**src/rtl/hub_div_requester.sv**
```systemverilog
// hub_div_requester: issues one divide at a time to a divider unit, with a WAIT timeout that flushes the unit.
// Ports: clk_i/rst_ni (sync active-low reset); host request req_valid_i/req_ready_o/req_x_i/req_d_i/req_tag_i;
// divider side operands_o/op_o/op_mod_o/in_valid_o/in_ready_i/flush_o/result_i/status_i/out_valid_i/out_ready_o;
// host response resp_valid_o/resp_ready_i/resp_result_o/resp_status_o/resp_tag_o/resp_err_o; busy_o.
module hub_div_requester #(
    parameter int WIDTH   = 16,
    parameter int TAG_W   = 4,
    parameter int TIMEOUT = 64
) (
    input  logic                      clk_i,
    input  logic                      rst_ni,
    input  logic                      req_valid_i,
    output logic                      req_ready_o,
    input  logic [WIDTH-1:0]          req_x_i,
    input  logic [WIDTH-1:0]          req_d_i,
    input  logic [TAG_W-1:0]          req_tag_i,
    output logic [2:0][WIDTH-1:0]     operands_o,
    output logic [3:0]                op_o,
    output logic                      op_mod_o,
    output logic                      in_valid_o,
    input  logic                      in_ready_i,
    output logic                      flush_o,
    input  logic [WIDTH-1:0]          result_i,
    input  logic [4:0]                status_i,
    input  logic                      out_valid_i,
    output logic                      out_ready_o,
    output logic                      resp_valid_o,
    input  logic                      resp_ready_i,
    output logic [WIDTH-1:0]          resp_result_o,
    output logic [4:0]                resp_status_o,
    output logic [TAG_W-1:0]          resp_tag_o,
    output logic                      resp_err_o,
    output logic                      busy_o
);
    localparam int CW = $clog2(TIMEOUT);
    localparam logic [3:0] OP_DIV = 4'd4;

    typedef enum logic [1:0] {IDLE, ISSUE, WAIT, RESP} state_e;

    state_e            state, state_n;
    logic [CW-1:0]     cnt;
    logic [WIDTH-1:0]  x_q, d_q;
    logic [TAG_W-1:0]  tag_q;
    logic              timeout, done;

    // a result arriving on the timeout cycle takes priority over the abort
    assign timeout = state == WAIT && cnt == CW'(TIMEOUT - 1);
    assign done    = state == WAIT && (out_valid_i || timeout);

    assign req_ready_o  = state == IDLE;
    assign in_valid_o   = state == ISSUE;
    assign out_ready_o  = state == WAIT;
    assign flush_o      = timeout && !out_valid_i;
    assign resp_valid_o = state == RESP;
    assign busy_o       = state != IDLE;
    assign operands_o   = {{WIDTH{1'b0}}, d_q, x_q};
    assign op_o         = OP_DIV;
    assign op_mod_o     = 1'b0;
    assign resp_tag_o   = tag_q;

    always_comb begin
        state_n = state;
        case (state)
            IDLE:    state_n = req_valid_i  ? ISSUE : IDLE;
            ISSUE:   state_n = in_ready_i   ? WAIT  : ISSUE;
            WAIT:    state_n = done         ? RESP  : WAIT;
            default: state_n = resp_ready_i ? IDLE  : RESP;
        endcase
    end

    always_ff @(posedge clk_i) begin
        if (!rst_ni) begin
            state         <= IDLE;
            cnt           <= '0;
            x_q           <= '0;
            d_q           <= '0;
            tag_q         <= '0;
            resp_result_o <= '0;
            resp_status_o <= '0;
            resp_err_o    <= 1'b0;
        end else begin
            state <= state_n;
            cnt   <= state == WAIT ? cnt + CW'(1) : '0;
            if (state == IDLE && req_valid_i) begin
                x_q   <= req_x_i;
                d_q   <= req_d_i;
                tag_q <= req_tag_i;
            end
            if (done) begin
                resp_result_o <= out_valid_i ? result_i : '0;
                resp_status_o <= out_valid_i ? status_i : '0;
                resp_err_o    <= !out_valid_i;
            end
        end
    end
endmodule

```
**config.mk**
```make
export PLATFORM = asap7
export DESIGN_NAME = hub_div_requester
export DESIGN_NICKNAME = d
export VERILOG_FILES = /design/src/rtl/hub_div_requester.sv
export SDC_FILE = /design/constraint.sdc
export NUM_CORES = 1
export LEC_CHECK = 0
export BUFFER_PORTS_ARGS = -buffer_cell BUFx4_ASAP7_75t_R
export CORE_MARGIN = 1.5
export CORE_UTILIZATION = 53
export CORNER = BC
export DETAILED_ROUTE_END_ITERATION = 6
export PLACE_DENSITY = 0.86
export SYNTH_ARGS = -nofsm -noshare
export SYNTH_HDL_FRONTEND = slang
export SYNTH_SLANG_ARGS = --single-unit
```
**constraint.sdc**
```tcl
# times in ps, capacitances in fF
create_clock -name clk_i -period 565 [get_ports clk_i]
set_input_delay 84.75 -clock clk_i [delete_from_list [all_inputs] [get_ports clk_i]]
set_output_delay 84.75 -clock clk_i [all_outputs]
set_load 1 [all_outputs]
```
# == After elaboration in Yosys (flattened, before gate mapping) ==
# Index checks and enable logic that the tools add are counted.
# Widths: inputs -> output; s select.
# op_classes
add_sub_neg,1
n_eq_ne,4
mux,7
n_reduce_logical,9
# ops
op,n
$mux 16,1
$add 6x1->6 const B,1
$eq 6x6->1 const B,1
$pmux 2 s3,1
$mux 5,1
$eq 2x2->1 const B,2
$logic_and 1x1->1,4
$mux 2,2
$eq 2x1->1 const B,1
$logic_not 2->1,1
$mux 1,2
$reduce_and 2->1,1
$reduce_bool 2->1,1
$logic_not 1->1,1
$logic_or 1x1->1,1
# totals
regBits,66
inputBits,63
output_inout_bits,85
elab_cells,29

# == Logic depth before layout (Yosys ltp) ==
# Gate-level depths: netlist of run 1.
# logic_depth
word_depth,6
mapped_depth,6
depth_no_buf,4

# == Worst setup path before layout of run 1 ==
# No wires, ideal clock.
# synth_timing
path_type,reg2out
from,register cnt[0]
to,output port flush_o
t_arrival_ps,152.2
required_ps,480.2
setup_slack_ps,328.0
path_stages_with_launch,5
cell_sequence,DFFHQNx1 OR5x1 OR4x2 BUFx6f NOR2x2
# synth_between
elab_chain_len,3
# synth_rtl
item,line,source
from (decl),41,logic [CW-1:0] cnt;
from (signal assigned),83,cnt <= state == WAIT ? cnt + CW'(1) : '0;
$eq 6x6->1,47,assign timeout = state == WAIT && cnt == CW'(TIMEOUT - 1);
$logic_and 1x1->1,47,
$logic_and 1x1->1,53,assign flush_o = timeout && !out_valid_i;
to (decl),22,"output logic flush_o,"
# No other way between the ends.

# == Final worst setup path of run 1 ==
# Ends and elaborated chain as after synthesis.

==> impl_metrics.ini, run 1 <==
[grt]
grt_residual_overflow = 0
grtUsagem2_pct = 19.08
vias_in_the_first_global_route = 3194
grt.total_usage_pct = 8.442
grt_first_pass_wirelength_mm = 1.613
m3_usage_pct = 14.45
grt_max_degree = 83
grtUsagem4_pct = 3.162
most_heavily_used_metal_layer_in_global_routing = M2

[placement]
gp_congestion = 0.5259
place.detailed.hpwl_um = 745.2
io_buffer_count = 126
placedCellCount = 508

[power_and_ir_drop]
power_density_relative_to_cell_area_nw_per_um2 = 7499
power.share.switching_pct = 24.57
worst_ir_drop_vdd_uv = 2519
power.static_leakage_nw = 35.40
combPwrFrac_pct = 23.0
power_switching_uw = 103.4
clkPwrFrac_pct = 30.5
cell_internal_pwr_uw = 317.4
share_seq_of_total_power_pct = 46.5

[yosys]
synthesis.area_um2 = 42.82
yosys_top_cell_by_area = DFFHQNx1_ASAP7_75t_R
ys_dominant_reg_cell = DFFHQNx1_ASAP7_75t_R
async_reset_ff_share_pct = 0
top_cells_by_area_synth = DFFHQNx1_ASAP7_75t_R 45%, OA211x2_ASAP7_75t_R 9.8%, AO21x1_ASAP7_75t_R 7.8%
synth-seq-area-share_pct = 44.94
yosysWarnings = 1
avgSynthCellArea_um2 = 0.1227
ys_types = 28
area_share_of_the_largest_cell_type_after_synthesis_pct = 44.94
netlist_instances = 349
synth.ff_latch_count = 66

[cts]
ctsLongestPathBuffers = 2
ctsRootBufferMaster = BUFx2_ASAP7_75t_R
cts-hold-fix-buffers = 0
number_of_buffers_added_by_the_clock_tree_synthesis_step = 9
register_clock_pin_slew_on_the_reported_worst_setup_and_hold_paths_ps = 21
clk_latency_ps = 45
post_cts_resize_count = 0
clock_tree.htree_level_count = 3
postCtsSetupRepairBufs = 0
cts.sink_count = 66
cts_tree = done

[final_layout]
regArea_um2 = 19.25
area_growth_pct = 31.05
area_used_by_multi_input_combinational_logic_um2 = 16.69
layout.cells.non_filler = 524
post_route_cells_drive_above_1_share_pct = 46.74
fillCellCount = 408
antenna-diode-count = 0
fin_nets = 518

[min_path]
hold_path.class = reg2reg
hold-path-endpoint = cnt[4]
worst_hold_path.num_cells = 2
hold_start = cnt[4]

[setup_path]
reg2reg_setup_slack_ps = 283
path_max_fanout = 24
reg2reg_depth = 3
cp_data_arrival_time_ps = 235
crit-reg2reg-launch = state[1]
critical_path.reg2reg.endpoint = d_q[12]
worst-endpoint-required_ps = 480
critical_path.startpoint_type = flip-flop
worst_setup_path_end_kind = output pin
criticalPathCategory = reg2out

[run]
maxCapViolCount = 0

[sta]
setup-tns-final_ps = 0
timing.final.hold_violations = 0
tightestPinTransition_ps = 182.8
period_needed_ps = 319.3
min_period_over_period_pct = 56.52
drv_slew = 0
final.setup_skew_ps = 3.596
achievable-frequency_mhz = 3132
rsz_0062_raised_after_global_routing = false
slew_headroom_pct = 42.86
final-setup-viol-count = 0

[floorplan]
floorplan.rows = 32
core_region_area_um2 = 77.45
fp.dieH_um = 11.99
die_area_um2 = 143.7
die_span_in_x_um = 11.99
start_util_pct = 55.29
boundaryPins = 148

[routing]
vias = 3395
avgRoutedWirePerCell_um = 1.922
via_per_inst = 6.479
drt_pre_antenna_iters = 4
detail_route.wirelength_mm = 1.007
drt_iter0_drc = 160
final_antenna_violating_net_count = 0
drc = 0

[outcome]
status = finished, final reports clean
==> state kept, by name, indices dropped and copies added, names as in the netlist <==
signal and count:
d_q 16, resp_result_o 16, x_q 16, cnt 6, resp_status_o 5, resp_tag_o 4
state 2, resp_err_o 1
==> worst max-delay path by stage <==
stage	cells after the start	startpoint	to	slack [ps]
after floorplan	4	cnt[0]	flush_o	328
after global placement	5	out_valid_i	state[0]	277
after detailed placement	5	out_valid_i	state[0]	275
after CTS	4	cnt[0]	flush_o	247
after global routing	4	cnt[0]	flush_o	238
final	4	cnt[0]	flush_o	246
==> cells in the final DEF, fill, tap and decap left out, drive strengths merged <==
cell,count
INV,65
OA211,36
OR3,2
TIEHI,1
AO32,1
TIELO,20
OA21,2
AO221,1
AND2,6
AND4,21
DFFHQN,66
AO21,57
OR2,2
AND3,26
OR4,1
NOR2,2
OAI21,1
OR5,1
BUF,142
NAND2,5
XOR2,2
==> synth_stat cells (2+ instances only) <==
| master | number |
|---|---|
| AND2x2_ASAP7_75t_R | 6 |
| AND3x1_ASAP7_75t_R | 26 |
| AND4x1_ASAP7_75t_R | 18 |
| AND4x2_ASAP7_75t_R | 3 |
| AO21x1_ASAP7_75t_R | 38 |
| AO21x2_ASAP7_75t_R | 19 |
| BUFx2_ASAP7_75t_R | 45 |
| BUFx6f_ASAP7_75t_R | 4 |
| DFFHQNx1_ASAP7_75t_R | 66 |
| INVx1_ASAP7_75t_R | 65 |
| NAND2x1_ASAP7_75t_R | 4 |
| OA211x2_ASAP7_75t_R | 36 |
| OA21x2_ASAP7_75t_R | 2 |
| OR3x1_ASAP7_75t_R | 2 |
| XOR2x2_ASAP7_75t_R | 2 |
==> power by group through the flow <==
| stage | logic (mW) | registers, mW | clock network [mW] |
|---|---|---|---|
| detailed placement | 0.0968 | 0.203 | 0 |
| floorplan | 0.0625 | 0.202 | 0 |
| global placement | 0.0963 | 0.203 | 0 |
| finish | 0.0968 | 0.196 | 0.128 |
| CTS | 0.0972 | 0.196 | 0.129 |
| global route | 0.101 | 0.196 | 0.135 |
==> layout make-up <==
class                      count  share of cell area (%)
timing repair buffer         126                   22.92
sequential                    66                   34.29
clock buffer                  16                   3.014
tie                           21                   1.637
multi-input combinational    166                   29.75
tap                           64                   3.326
inverter                      65                   5.066
==> through the flow <==
| step | utilization, % | power [mW] | hold WS (ps) | cell area (um^2) | setup slack (ps) |
|---|---|---|---|---|---|
| CTS | 72.46 | 0.4222 | 48.05 | 56.12 | 247.4 |
| global placement | 70.27 | 0.2990 | 45.20 | 54.43 | 277.3 |
| floorplan | - | 0.2646 | 43.77 | 43.65 | 328.0 |
| detailed placement | 70.27 | 0.2997 | 46.30 | 54.43 | 275.3 |
| finish | 72.46 | 0.4208 | 47.89 | 56.12 | 245.7 |
| global route | 72.46 | 0.4331 | 49.68 | 56.12 | 238.1 |
==> cells by family after synthesis <==
| family | share of synthesized area (%) |
|---|---|
| buffers and inverters | 15.87 |
| AOI/OAI and AO/OA | 23.46 |
| DFF | 44.94 |
| and+or+nand+nor | 14.78 |
| xor gates and xnor gates | 0.7491 |
| other | 0.2043 |
==> layer usage <==
metal  wire length, um  vias up
M1                   -     1337
M7                   0        -
M5                  88        2
M6                   0        0
M4                 111       96
M2                 377     1701
M3                 430      259
==> worst max-delay path, stage by stage, from the launching register on <==
cell and delay (ps):
DFFHQNx1_ASAP7_75t_R 51, OR5x1_ASAP7_75t_R 39, OR4x2_ASAP7_75t_R 62, NOR2x2_ASAP7_75t_R 14, BUFx4_ASAP7_75t_R 21
Note: power is estimated with default switching activity, not from simulation.
==> inputs of run 2 (changes only) <==
--- a/config.mk
+++ b/config.mk
@@ -5,12 +5,13 @@
 export SDC_FILE = /design/constraint.sdc
 export NUM_CORES = 1
 export LEC_CHECK = 0
+export ABC_AREA = 1
 export BUFFER_PORTS_ARGS = -buffer_cell BUFx4_ASAP7_75t_R
 export CORE_MARGIN = 1.5
-export CORE_UTILIZATION = 53
+export CORE_UTILIZATION = 45
 export CORNER = BC
 export DETAILED_ROUTE_END_ITERATION = 6
-export PLACE_DENSITY = 0.86
+export PLACE_DENSITY = 0.77
 export SYNTH_ARGS = -nofsm -noshare
 export SYNTH_HDL_FRONTEND = slang
 export SYNTH_SLANG_ARGS = --single-unit
==> constraint.sdc (replaced) <==
# times in ps, capacitances in fF
create_clock -name clk_i -period 270 [get_ports clk_i]
set_input_delay 40.5 -clock clk_i [delete_from_list [all_inputs] [get_ports clk_i]]
set_output_delay 40.5 -clock clk_i [all_outputs]
set_load 1 [all_outputs]
==> impl_metrics.ini, run 2 <==
[yosys]
main_combinational_cell_family_by_area_after_synthesis = compound AO/OA/AOI/OAI gates
yosys.area_share.simple_pct = 20.50
adder_cell_fraction_of_synth_area_pct = 0
avgSynthCellArea_um2 = 0.1227
area_share_of_the_largest_cell_type_after_synthesis_pct = 41.38
netlist_instances = 379
synthesis.area_um2 = 46.51
post_synth_most_frequent_cells = 74 x OA21x2_ASAP7_75t_R, 71 x INVx1_ASAP7_75t_R, 66 x DFFHQNx1_ASAP7_75t_R
async_reset_ff_share_pct = 0
yosys.cell_count.top_type = OA21x2_ASAP7_75t_R
synth-xor-area-share_pct = 0.3448
fraction_of_the_mapped_netlist_area_in_compound_gates_pct = 23.26
ys_dominant_reg_cell = DFFHQNx1_ASAP7_75t_R
synth.ff_latch_count = 66
yosysWarnings = 1
ys_types = 21
top_cells_by_area_synth = DFFHQNx1_ASAP7_75t_R 41%, OA21x2_ASAP7_75t_R 16%, NOR2x2_ASAP7_75t_R 6.9%
yosys_top_cell_by_area = DFFHQNx1_ASAP7_75t_R
synth-seq-area-share_pct = 41.38

[final_layout]
antenna-diode-count = 0
post_route_cells_drive_above_1_share_pct = 54.17
mostFrequentLayoutCells = 126 x BUFx4_ASAP7_75t_R, 74 x OA21x2_ASAP7_75t_R, 71 x INVx1_ASAP7_75t_R
fin_nets = 562
area_growth_pct = 33.92
mostFrequentLayoutCell = BUFx4_ASAP7_75t_R
fillCellCount = 569
largestRegisters = d_q (16), resp_result_o (16), x_q (16)
layout.core_utilization_pct = 61.41
layout.cells.non_filler = 578

[cts]
clk_latency_ps = 45
ctsRootBufferMaster = BUFx2_ASAP7_75t_R
clock_tree.htree_level_count = 3
ctsLongestPathBuffers = 2
cts.sink_count = 66
cts-hold-fix-buffers = 0
cts_tree = done
number_of_buffers_added_by_the_clock_tree_synthesis_step = 9
post_cts_resize_count = 0
postCtsSetupRepairBufs = 0
register_clock_pin_slew_on_the_reported_worst_setup_and_hold_paths_ps = 28

[run]
maxCapViolCount = 0

[setup_path]
worst-endpoint-required_ps = 230
cp_data_arrival_time_ps = 196
crit_path_top_delay_cell = DFFHQNx1_ASAP7_75t_R
crit-reg2reg-launch = state[0]
path_max_fanout = 6
worst_setup_path_end_kind = output pin
path_buf_inv = 3
reg2reg_depth = 4
reg2reg_setup_slack_ps = 72
cp_slowest_stage_delay_ps = 58
critical_path.startpoint_type = flip-flop
path_delay_family = flip-flops
critical_path.reg2reg.endpoint = d_q[5]
worstPathCellList = INVx3 > NOR2x2 > NAND2x1 > OAI21x1 > NAND2x1 > INVx1 > BUFx4
cpMostUsedCell = NAND2x1_ASAP7_75t_R
criticalPathCategory = reg2out

[floorplan]
boundaryPins = 148
fp.dieH_um = 13.17
floorplan.rows = 37
die_span_in_x_um = 13.17
die_area_um2 = 173.3
start_util_pct = 45.86
core_region_area_um2 = 101.4

[routing]
drt_iter0_drc = 61
detail_route.wirelength_um = 990
detailroute.wirelength.m4_um = 139
drc = 0
drt_pre_antenna_iters = 2
via_per_inst = 5.744
final_antenna_violating_net_count = 0
vias = 3320
routed-wl-m3_um = 381
detail_route.wirelength.m2_um = 415
avgRoutedWirePerCell_um = 1.713

[power_and_ir_drop]
power.static_leakage_nw = 40.01
power_density_relative_to_cell_area_nw_per_um2 = 16990
report.power.total_mw = 1.059
worst_ir_drop_vdd_uv = 6412

[min_path]
hold_start = req_tag_i[3]
hold_path.class = in2reg
worst_hold_path.num_cells = 2
hold-path-endpoint = resp_tag_o[3]

[sta]
achievable-frequency_mhz = 4223
tightestPinTransition_ps = 77.79
timing.final.hold_violations = 0
period_needed_ps = 236.8
drv_slew = 0
final-setup-viol-count = 0
final.setup.worst_slack_ps = 33.21
min_period_over_period_pct = 87.70
rsz_0062_raised_after_global_routing = false
final.setup_skew_ps = 3.341
setup-tns-final_ps = 0
slew_headroom_pct = 75.69

[placement]
gp_congestion = 0.5071
io_buffer_count = 126
placedCellCount = 562
pre_cts_slack_ps = 68.48
place.detailed.hpwl_um = 778.3

[grt]
grt.total_usage_pct = 6.996
grt_first_pass_wirelength_mm = 1.589
grt_max_degree = 44
vias_in_the_first_global_route = 3144
grt_residual_overflow = 0

[outcome]
status = finished, final reports clean
[run 2: layout make-up]
cell class / count / area [um^2] / share of cell area, %
Tap cell: 74 / 2.158 / 3.464
Clock inverter: 1 / 0.1021 / 0.1639
Tie cell: 21 / 0.9185 / 1.475
Timing Repair Buffer: 131 / 13.41 / 21.54
Sequential cell: 66 / 19.25 / 30.90
Multi-Input combinational cell: 196 / 20.51 / 32.94
Inverter: 74 / 3.295 / 5.290
Clock buffer: 15 / 2.639 / 4.237
[run 2: worst max-delay path by stage]
stage	from	slack, ps	cells after the start	end
3_3_place_gp	out_valid_i	70	7	resp_result_o[3]
2_1_floorplan	state[0]	100	6	flush_o
3_5_place_dp	out_valid_i	68	7	resp_status_o[0]
6_report	state[0]	33	7	flush_o
4_1_cts	state[0]	31	7	flush_o
5_1_grt	state[0]	23	7	flush_o
[run 2: cells by family (layout without fill, tap and decap cells)]
| group | Yosys count | in the layout |
|---|---|---|
| AOI/OAI and AO/OA | 102 | 102 |
| xor gates and xnor gates | 1 | 1 |
| buffers and inverters | 115 | 221 |
| DFF | 66 | 66 |
| other | 2 | 21 |
| and+or+nand+nor | 93 | 93 |
[run 2: worst reg2reg max path, stage delays in order, from the launching register on]
cell and delay [ps]:
DFFHQNx1_ASAP7_75t_R 60, AND3x1_ASAP7_75t_R 43, BUFx3_ASAP7_75t_R 38, OA21x2_ASAP7_75t_R 35
OA21x2_ASAP7_75t_R 16
[run 2: layer usage]
metal / vias up / share of wire [%] / global-route usage (%)
M1: 1349 / - / -
M2: 1666 / 42 / 16.48
M3: 238 / 38 / 10.96
M4: 67 / 14 / 4.525
M5: 0 / 5.5 / 2.892
M6: 0 / 0 / 0
M7: - / 0 / 0
[run 2: through the flow]
step           hold WS [ps]  instance area [um^2]
6_report              11.60                 62.29
5_1_grt               7.229                 62.29
4_1_cts               9.859                 62.29
3_5_place_dp          47.52                 59.54
3_3_place_gp          47.24                 59.54
2_1_floorplan         46.07                 47.34
[run 2: report_power, final]
| part | internal, mW | switching (mW) |
|---|---|---|
| logic | 0.135 | 0.0950 |
| clock network | 0.262 | 0.150 |
| registers | 0.407 | 0.0101 |
| total | 0.804 | 0.255 |
==> inputs of run 3 (changes only) <==
--- a/config.mk
+++ b/config.mk
@@ -7,11 +7,13 @@
 export LEC_CHECK = 0
 export ABC_AREA = 1
 export BUFFER_PORTS_ARGS = -buffer_cell BUFx4_ASAP7_75t_R
+export CELL_PAD_IN_SITES_DETAIL_PLACEMENT = 1
+export CELL_PAD_IN_SITES_GLOBAL_PLACEMENT = 2
 export CORE_MARGIN = 1.5
-export CORE_UTILIZATION = 45
+export CORE_UTILIZATION = 27
 export CORNER = BC
 export DETAILED_ROUTE_END_ITERATION = 6
-export PLACE_DENSITY = 0.77
+export PLACE_DENSITY = 0.78
 export SYNTH_ARGS = -nofsm -noshare
 export SYNTH_HDL_FRONTEND = slang
 export SYNTH_SLANG_ARGS = --single-unit
==> impl_metrics.ini, run 3 (synthesis results as in run 2) <==
[grt]
grt_residual_overflow = 0
vias_in_the_first_global_route = 3161
grt_max_degree = 54
grt_first_pass_wirelength_mm = 1.753
grt.total_usage_pct = 5.376

[run]
maxCapViolCount = 0

[setup_path]
worst_setup_path_end_kind = output pin
critical_path.startpoint_type = flip-flop
criticalPathCategory = reg2out
worst-endpoint-required_ps = 230
cp_data_arrival_time_ps = 196
reg2reg_setup_slack_ps = 79
path_max_fanout = 6

[power_and_ir_drop]
worst_ir_drop_vdd_uv = 2757
report.power.total_uw = 909.9
power.static_leakage_nw = 38.63
power_density_relative_to_cell_area_nw_per_um2 = 14740

[sta]
achievable-frequency_mhz = 4228
final.setup_skew_ps = 2.317
slew_headroom_pct = 62.92
final.setup.worst_slack_ps = 33.48
final-setup-viol-count = 0
period_needed_ps = 236.5
tightestPinTransition_ps = 118.7
min_period_over_period_pct = 87.60
timing.final.hold_violations = 0
rsz_0062_raised_after_global_routing = false
drv_slew = 0
setup-tns-final_ps = 0

[final_layout]
largestRegisters = d_q (16), resp_result_o (16), x_q (16)
antenna-diode-count = 0
post_route_standard_cell_area_excluding_fillers_um2 = 61.73
area_growth_pct = 32.73
fillCellCount = 1026
mostFrequentLayoutCells = 135 x BUFx4_ASAP7_75t_R, 74 x OA21x2_ASAP7_75t_R, 71 x INVx1_ASAP7_75t_R
area_used_by_multi_input_combinational_logic_um2 = 20.51
mostFrequentLayoutCell = BUFx4_ASAP7_75t_R
regArea_um2 = 19.25
fin_nets = 562
post_route_cells_drive_above_1_share_pct = 54.17

[floorplan]
die_area_um2 = 260.0
fp.dieH_um = 16.12
boundaryPins = 148
die_span_in_x_um = 16.12
floorplan.rows = 48
start_util_pct = 27.46
core_region_area_um2 = 169.4

[routing]
drt_iter0_drc = 21
via_per_inst = 5.453
vias = 3272
final_antenna_violating_net_count = 0
detail_route.wirelength_mm = 1.134
drc = 0
drt_pre_antenna_iters = 2
avgRoutedWirePerCell_um = 1.890

[cts]
cts-hold-fix-buffers = 0
cts.sink_count = 66
register_clock_pin_slew_on_the_reported_worst_setup_and_hold_paths_ps = 16
number_of_buffers_added_by_the_clock_tree_synthesis_step = 9
clock_tree.htree_level_count = 3
ctsRootBufferMaster = BUFx4_ASAP7_75t_R
cts_tree = done
clk_latency_ps = 46
post_cts_resize_count = 0
ctsLongestPathBuffers = 2
postCtsSetupRepairBufs = 0

[placement]
gp_congestion = 0.5279
pre_cts_slack_ps = 67.48
place.detailed.hpwl_um = 904.5
dpl_cell_area_um2 = 60.13
io_buffer_count = 126

[outcome]
status = finished, final reports clean

[min_path]
hold_path.class = in2reg
[run 3: through the flow]
stage          util, %  std cells  hold slack [ps]
2_1_floorplan        -        398            46.07
6_report         36.45        600            13.04
4_1_cts          36.45        600            10.77
5_1_grt          36.45        600            8.558
3_5_place_dp     35.50        584            47.96
3_3_place_gp     35.50        584            47.49
[run 3: power by group]
group | switching [mW] | leakage, nW | internal, mW
Clock | 0.134 | 1.17 | 0.126
Sequential | 0.00997 | 10.7 | 0.409
Combinational | 0.0964 | 26.7 | 0.135
[run 3: final cells by class]
type | instances | area share [%]
repair buffers | 131 | 21.63
flip-flops and latches | 66 | 31.18
clock inverters | 1 | 0.1181
clock buffers | 15 | 2.480
multi-input cells | 196 | 33.23
inverters | 74 | 5.338
well taps | 96 | 4.535
tie cells | 21 | 1.488
[run 3: worst paths after layout]
| path | cells past startpoint | to | start |
|---|---|---|---|
| min reg2reg | 1 | cnt[0] | cnt[0] |
| min | 2 | x_q[1] | req_x_i[1] |
| max reg2reg | 7 | resp_result_o[0] | state[1] |
| max | 7 | flush_o | state[0] |
[run 3: critical path, cell delays in order (launching register included)]
cell	delay, ps
DFFHQNx1_ASAP7_75t_R	56
INVx3_ASAP7_75t_R	12
NOR2x2_ASAP7_75t_R	15
NAND2x1_ASAP7_75t_R	14
OAI21x1_ASAP7_75t_R	11
NAND2x1_ASAP7_75t_R	14
INVx1_ASAP7_75t_R	9
BUFx4_ASAP7_75t_R	19
[run 3: per-layer routing]
metal / GRT usage [%] / share of wire, % / vias to the layer above / wire length, um
M1: - / - / 1349 / -
M2: 12.84 / 46 / 1672 / 525
M3: 8.366 / 36 / 188 / 408
M4: 3.362 / 12 / 63 / 135
M5: 2.149 / 5.6 / 0 / 64
M6: 0 / 0 / 0 / 0
M7: 0 / 0 / - / 0
